File: src/rtl/serial_adder_seq_pkg.sv
// Shared types for the bit-serial adder sequencer: FSM state encoding and
// the bit-counter width helper.
package serial_adder_seq_pkg;

   typedef enum logic [1:0] {
      ST_IDLE  = 2'd0,
      ST_SHIFT = 2'd1,
      ST_DONE  = 2'd2
   } state_e;

   // Counter must index WIDTH bits; keep at least one bit for tiny widths.
   function automatic int cnt_width(input int w);
      return (w > 1) ? $clog2(w) : 1;
   endfunction

endpackage

File: src/rtl/serial_adder_seq_fa_bit.sv
// fa_bit: gate-level 1-bit full adder used as the single arithmetic cell of
// the serial adder datapath.
module fa_bit (
   input  logic a,
   input  logic b,
   input  logic cin,
   output logic sum,
   output logic cout
);

   logic a_xor_b;

   assign a_xor_b = a ^ b;
   assign sum     = a_xor_b ^ cin;
   assign cout    = (a & b) | (a_xor_b & cin);

endmodule

File: src/rtl/serial_adder_seq.sv
// serial_adder_seq: WIDTH-bit adder that streams operands LSB-first through one
// fa_bit cell. Define SERIAL_ADD_OVF_EN to add the registered signed-overflow output ovf.
module serial_adder_seq
   import serial_adder_seq_pkg::*;
#(
   parameter int WIDTH = 4
) (
   input  logic             clk,
   input  logic             rst,
   input  logic             start,
   input  logic [WIDTH-1:0] a,
   input  logic [WIDTH-1:0] b,
   input  logic             cin,
   output logic             busy,
   output logic             done,
   output logic [WIDTH-1:0] sum,
   output logic             cout
`ifdef SERIAL_ADD_OVF_EN
   ,
   output logic             ovf
`endif
);

   localparam int               CNT_W    = cnt_width(WIDTH);
   localparam logic [CNT_W-1:0] CNT_LAST = CNT_W'(WIDTH - 1);

   state_e           state_q;
   logic [WIDTH-1:0] sh_a_q;
   logic [WIDTH-1:0] sh_b_q;
   logic [WIDTH-2:0] sh_s_q;
   logic             carry_q;
   logic [CNT_W-1:0] cnt_q;
   logic             busy_q;
   logic             done_q;
   logic [WIDTH-1:0] sum_q;
   logic             cout_q;
`ifdef SERIAL_ADD_OVF_EN
   logic             ovf_q;
`endif

   logic             fa_s;
   logic             fa_c;
   logic [WIDTH-1:0] sh_s_d;

   fa_bit u_fa (
      .a    (sh_a_q[0]),
      .b    (sh_b_q[0]),
      .cin  (carry_q),
      .sum  (fa_s),
      .cout (fa_c)
   );

   // sh_s_q keeps only the upper bits collected so far; the new bit enters at the MSB.
   assign sh_s_d = {fa_s, sh_s_q};

   // NOTE: every register here is written with <= so each branch reads pre-edge values.
   always_ff @(posedge clk) begin
      if (rst) begin
         state_q <= ST_IDLE;
         sh_a_q  <= '0;
         sh_b_q  <= '0;
         sh_s_q  <= '0;
         carry_q <= 1'b0;
         cnt_q   <= '0;
         busy_q  <= 1'b0;
         done_q  <= 1'b0;
         sum_q   <= '0;
         cout_q  <= 1'b0;
`ifdef SERIAL_ADD_OVF_EN
         ovf_q   <= 1'b0;
`endif
      end else begin
         done_q <= 1'b0;
         case (state_q)
            ST_IDLE: begin
               if (start) begin
                  sh_a_q  <= a;
                  sh_b_q  <= b;
                  carry_q <= cin;
                  cnt_q   <= '0;
                  busy_q  <= 1'b1;
                  state_q <= ST_SHIFT;
               end
            end
            ST_SHIFT: begin
               carry_q <= fa_c;
               sh_a_q  <= sh_a_q >> 1;
               sh_b_q  <= sh_b_q >> 1;
               sh_s_q  <= sh_s_d[WIDTH-1:1];
               if (cnt_q == CNT_LAST) begin
                  sum_q   <= sh_s_d;
                  cout_q  <= fa_c;
`ifdef SERIAL_ADD_OVF_EN
                  // carry_q here is the carry into the MSB.
                  ovf_q   <= carry_q ^ fa_c;
`endif
                  busy_q  <= 1'b0;
                  done_q  <= 1'b1;
                  state_q <= ST_DONE;
               end else begin
                  cnt_q <= cnt_q + CNT_W'(1);
               end
            end
            ST_DONE: state_q <= ST_IDLE;
            default: state_q <= ST_IDLE;
         endcase
      end
   end

   assign busy = busy_q;
   assign done = done_q;
   assign sum  = sum_q;
   assign cout = cout_q;
`ifdef SERIAL_ADD_OVF_EN
   assign ovf  = ovf_q;
`endif

endmodule
File: config.mk
export PLATFORM = ihp-sg13g2
export DESIGN_NAME = serial_adder_seq
export DESIGN_NICKNAME = d
export VERILOG_FILES = /design/src/rtl/serial_adder_seq_pkg.sv /design/src/rtl/serial_adder_seq_fa_bit.sv /design/src/rtl/serial_adder_seq.sv
export SDC_FILE = /design/constraint.sdc
export NUM_CORES = 1
export LEC_CHECK = 0
export BUFFER_PORTS_ARGS = -buffer_cell sg13g2_buf_2
export CELL_PAD_IN_SITES_DETAIL_PLACEMENT = 1
export CELL_PAD_IN_SITES_GLOBAL_PLACEMENT = 1
export CORE_MARGIN = 20
export CORE_UTILIZATION = 44
export DETAILED_ROUTE_END_ITERATION = 8
export PLACE_DENSITY = 0.91
export SETUP_SLACK_MARGIN = 0.5
export SYNTH_ARGS = -nofsm -noshare
export SYNTH_HDL_FRONTEND = slang
export SYNTH_SLANG_ARGS = --single-unit
export TNS_END_PERCENT = 100
File: constraint.sdc
create_clock -name clk -period 1.1 [get_ports clk]
set_clock_uncertainty 0.1 [all_clocks]
set_input_delay 0.165 -clock clk [delete_from_list [all_inputs] [get_ports clk]]
set_output_delay 0.165 -clock clk [all_outputs]
set_load 0.05 [all_outputs]
==> impl_summary.txt <==
----------------------------------------------------
[STA]
  Final Cycle Share ... between 90% and 100%
  Worst slew slack as a fraction of its limit ... 91.9%
  Number of max-fanout violations in the final report ... 0
  Final hold violation count ... 0
  Actual transition at the worst max-transition pin ... roughly 0.2 ns
  Max Clock Freq ... roughly 1000 MHz
  Clock period minus worst slack ... approximately 1.0 ns
  Minimum hold slack ... 0.0279 ns
  Final Max Tran Viols ... 0
  Unrepaired setup endpoints after global routing ... yes
  Setup violations, final ... 0
  Final sum of negative setup slack ... 0 ns

[Power]
  Maximum ir drop on the vdd rail ... 3450 uV
  Total leakage power ... about 0.076 uW
  Cell Pwr Density ... between 500 and 600 nW/um^2

[Synth]
  Most instantiated cells after synthesis ... 29 x sg13g2_nor2_1, 23 x sg13g2_dfrbpq_1, 15 x sg13g2_nand2_1
  Count of unique library cells instantiated by Yosys ... 24
  Share of the synthesized area in the top cell type ... 53.9%
  Count of yosys warnings during synthesis ... 1
  Number of standard cells after synthesis ... about 130
  Synthesized area ... roughly 2100 sq um
  Largest cells by area after synthesis ... sg13g2_dfrbpq_1 54%, sg13g2_nor2_1 10%, sg13g2_nand2_1 5.2%, sg13g2_a21oi_1 5.2%, sg13g2_a22oi_1 3.1%
  Number of register bits inferred by synthesis ... 23
  Top FF cell, synth ... sg13g2_dfrbpq_1
  Post-synthesis sequential area ratio ... a little over half
  Avg Inst Size Synth ... 16.3 sq um
  Cell taking the most area after synthesis ... sg13g2_dfrbpq_1
  Dominant cell by count in the synthesized netlist ... sg13g2_nor2_1

[Global routing]
  Remaining Overflow, GRT ... 0
  Global-route wire length before repair ... around 9000 um
  Initial antenna violation count ... 0
  Overall Global Routing Usage ... under 10%
  Largest net degree at the start of global routing ... 9
  Via count of the first global-routing pass ... 1252

[Placed design]
  Final RePlAce weighted congestion ... about 0.5
  Post-detail-place hpwl ... ~3200 um
  Number of placed instances with taps included ... 171
  IO buf count ... 18

[Drt]
  Antenna Nets Post-Route ... 0
  Length of routed wiring on Metal2 ... 3940 um
  Via Count ... between 1000 and 1500
  Vias per cell ... roughly 6.1
  Final routed wirelength across all metal layers ... about 6600 um
  Iteration-0 DRC Markers ... approximately 110
  Post-route DRC ... 0
  Wire length on Metal3 ... 2400 um
  Routed wire length per instance ... slightly above 30 um
  Number of search-and-repair iterations in the first detailed-routing pass ... 4
  Total Metal4 wirelength after detailed routing ... 239 um

[Worst setup path]
  Chain of cells forming the critical path ... buf_8 > o21ai_1 > nand2_1 > buf_1 > nor2_1 > nor3_1
  Type of element capturing the critical path ... flop
  Startpoint class of the critical path ... flop
  Maximum net fanout on the critical path ... 4
  Number of cells on the worst reg-to-reg path ... 6
  Slowest stage cell, crit path ... sg13g2_dfrbpq_2
  Slowest stage delay, CP ... 0.23 ns
  Path type of the worst setup path ... reg2reg
  Data arrival, critical path ... 0.99 ns
  Data required time of the critical path ... about 1.1 ns

[Floorplan]
  Effective utilization at floorplan ... 47.4%
  Core area ... ~4400 sq um
  Height of the die ... approximately 110 um
  Number of primary I/O pins ... 19
  Tapcell count ... 0
  Die ar. ... roughly 12000 sq um
  Num rows ... 17
  Horiz. Die Dim ... around 110 um

[Final layout]
  Final core utilization ... roughly 70%
  Final cell count without fillers ... around 210
  Antenna cell count ... 0
  Layout cell share with drive strength beyond 1 ... ~44%
  Nets ... about 220
  P&R area growth vs syn ... 48.9%
  Fill cell total of the finished layout ... ~300

[Clocking]
  Register clock-pin slew on the reported worst setup and hold paths ... approximately 0.090 ns
  Hold buffers post-CTS ... 0
  Master cell of the clock root buffer ... sg13g2_buf_2
  Worst-Skew Late Latency ... 0.22 ns
  CTS tree ... done
  Largest buffer count on any clock path ... 2
  Clock H-tree levels ... 2
  Inserted Clock Buffers ... 5
  Clock sink total ... 23

[Min path]
  HP Class ... in2reg
  Hold depth ... 2

[Outcome]
  Result of the run ... finished, final reports clean

[Flow run]
  Number of maximum-capacitance violations ... 0

----------------------------------------------------
-- layout make-up --
cell class / count / area, sq um / share of cell area, %
clock buffer: 7 / 59.9 / 1.92
clock inverter: 1 / 5.44 / 0.175
inverter: 4 / 34.5 / 1.11
multi-input combinational: 94 / 1020 / 32.8
sequential: 23 / 1150 / 36.9
tie: 23 / 167 / 5.36
timing repair buffer: 60 / 677 / 21.7
-- per-stage QoR --
stage,instance area (sq um),worst slack (ns),power (uW)
finish,3110,0.0964,1740
detailed placement,2390,0.0475,1340
global placement,2390,0.130,1330
global route,3110,0.0364,1780
floorplan,2280,0.240,1300
CTS,2910,0.152,1670
-- power breakdown --
part	switching [uW]	internal (uW)
clock	214	115
combinational	123	96.9
sequential	27.3	1170
-- metal layers --
metal,share of wire (%),vias up,track usage (%)
Metal1,-,585,-
Metal4,3.6,0,0
Metal3,36,53,8.54
Metal2,60,659,20.0
Metal5,0,-,0
-- critical path, delay by kind of cell, from the launching register on --
family,cells,cell delay (ns)
compound gates,1,0.13
flops,1,0.23
buf+inv,2,0.19
simple gates,3,0.23
-- logic make-up (layout without fill, tap and decap cells) --
| logic type | after synthesis | after routing | share of synthesized area, % |
|---|---|---|---|
| simple gates | 66 | 66 | 25.7 |
| other cells | 1 | 23 | 0.347 |
| compound gates | 24 | 24 | 11.2 |
| mux | 2 | 2 | 1.74 |
| xor+xnor | 2 | 2 | 1.39 |
| buf+inv | 10 | 72 | 5.73 |
| flops | 23 | 23 | 53.9 |
-- worst paths after layout --
kind         startpoint         to  slack (ns)
max             carry_q       cout         0.1
min                 rst  sh_b_q[0]        0.03
max reg2reg     carry_q       cout         0.1
min reg2reg   sh_s_q[0]  sh_s_q[0]        0.24
-- placed cells by master, fill, tap and decap left out, drive strengths merged, types with 4 or more instances in the layout --
cell type and n:
buf 67, a22oi 6, tiehi 23, dfrbpq 23
nand2 16, nor2 29, a21oi 12, nand2b 4
nor3 4, nor2b 6, o21ai 5, nor4 4
inv 5
-- state kept, by name, indices dropped and copies added (netlist names) --
signal	flops
sh_b_q	4
sum	4
carry_q	1
done	1
cout	1
cnt_q	2
state_q	2
sh_a_q	4
sh_s_q	3
busy	1
-- timing repair --
item | in CTS | in global routing
setup buffers | 27 | 6
setup endpoints to repair | 30 | 30
pin swaps | 17 | 18
resized for setup | 42 | 36
(Power assumes the default switching activity.)
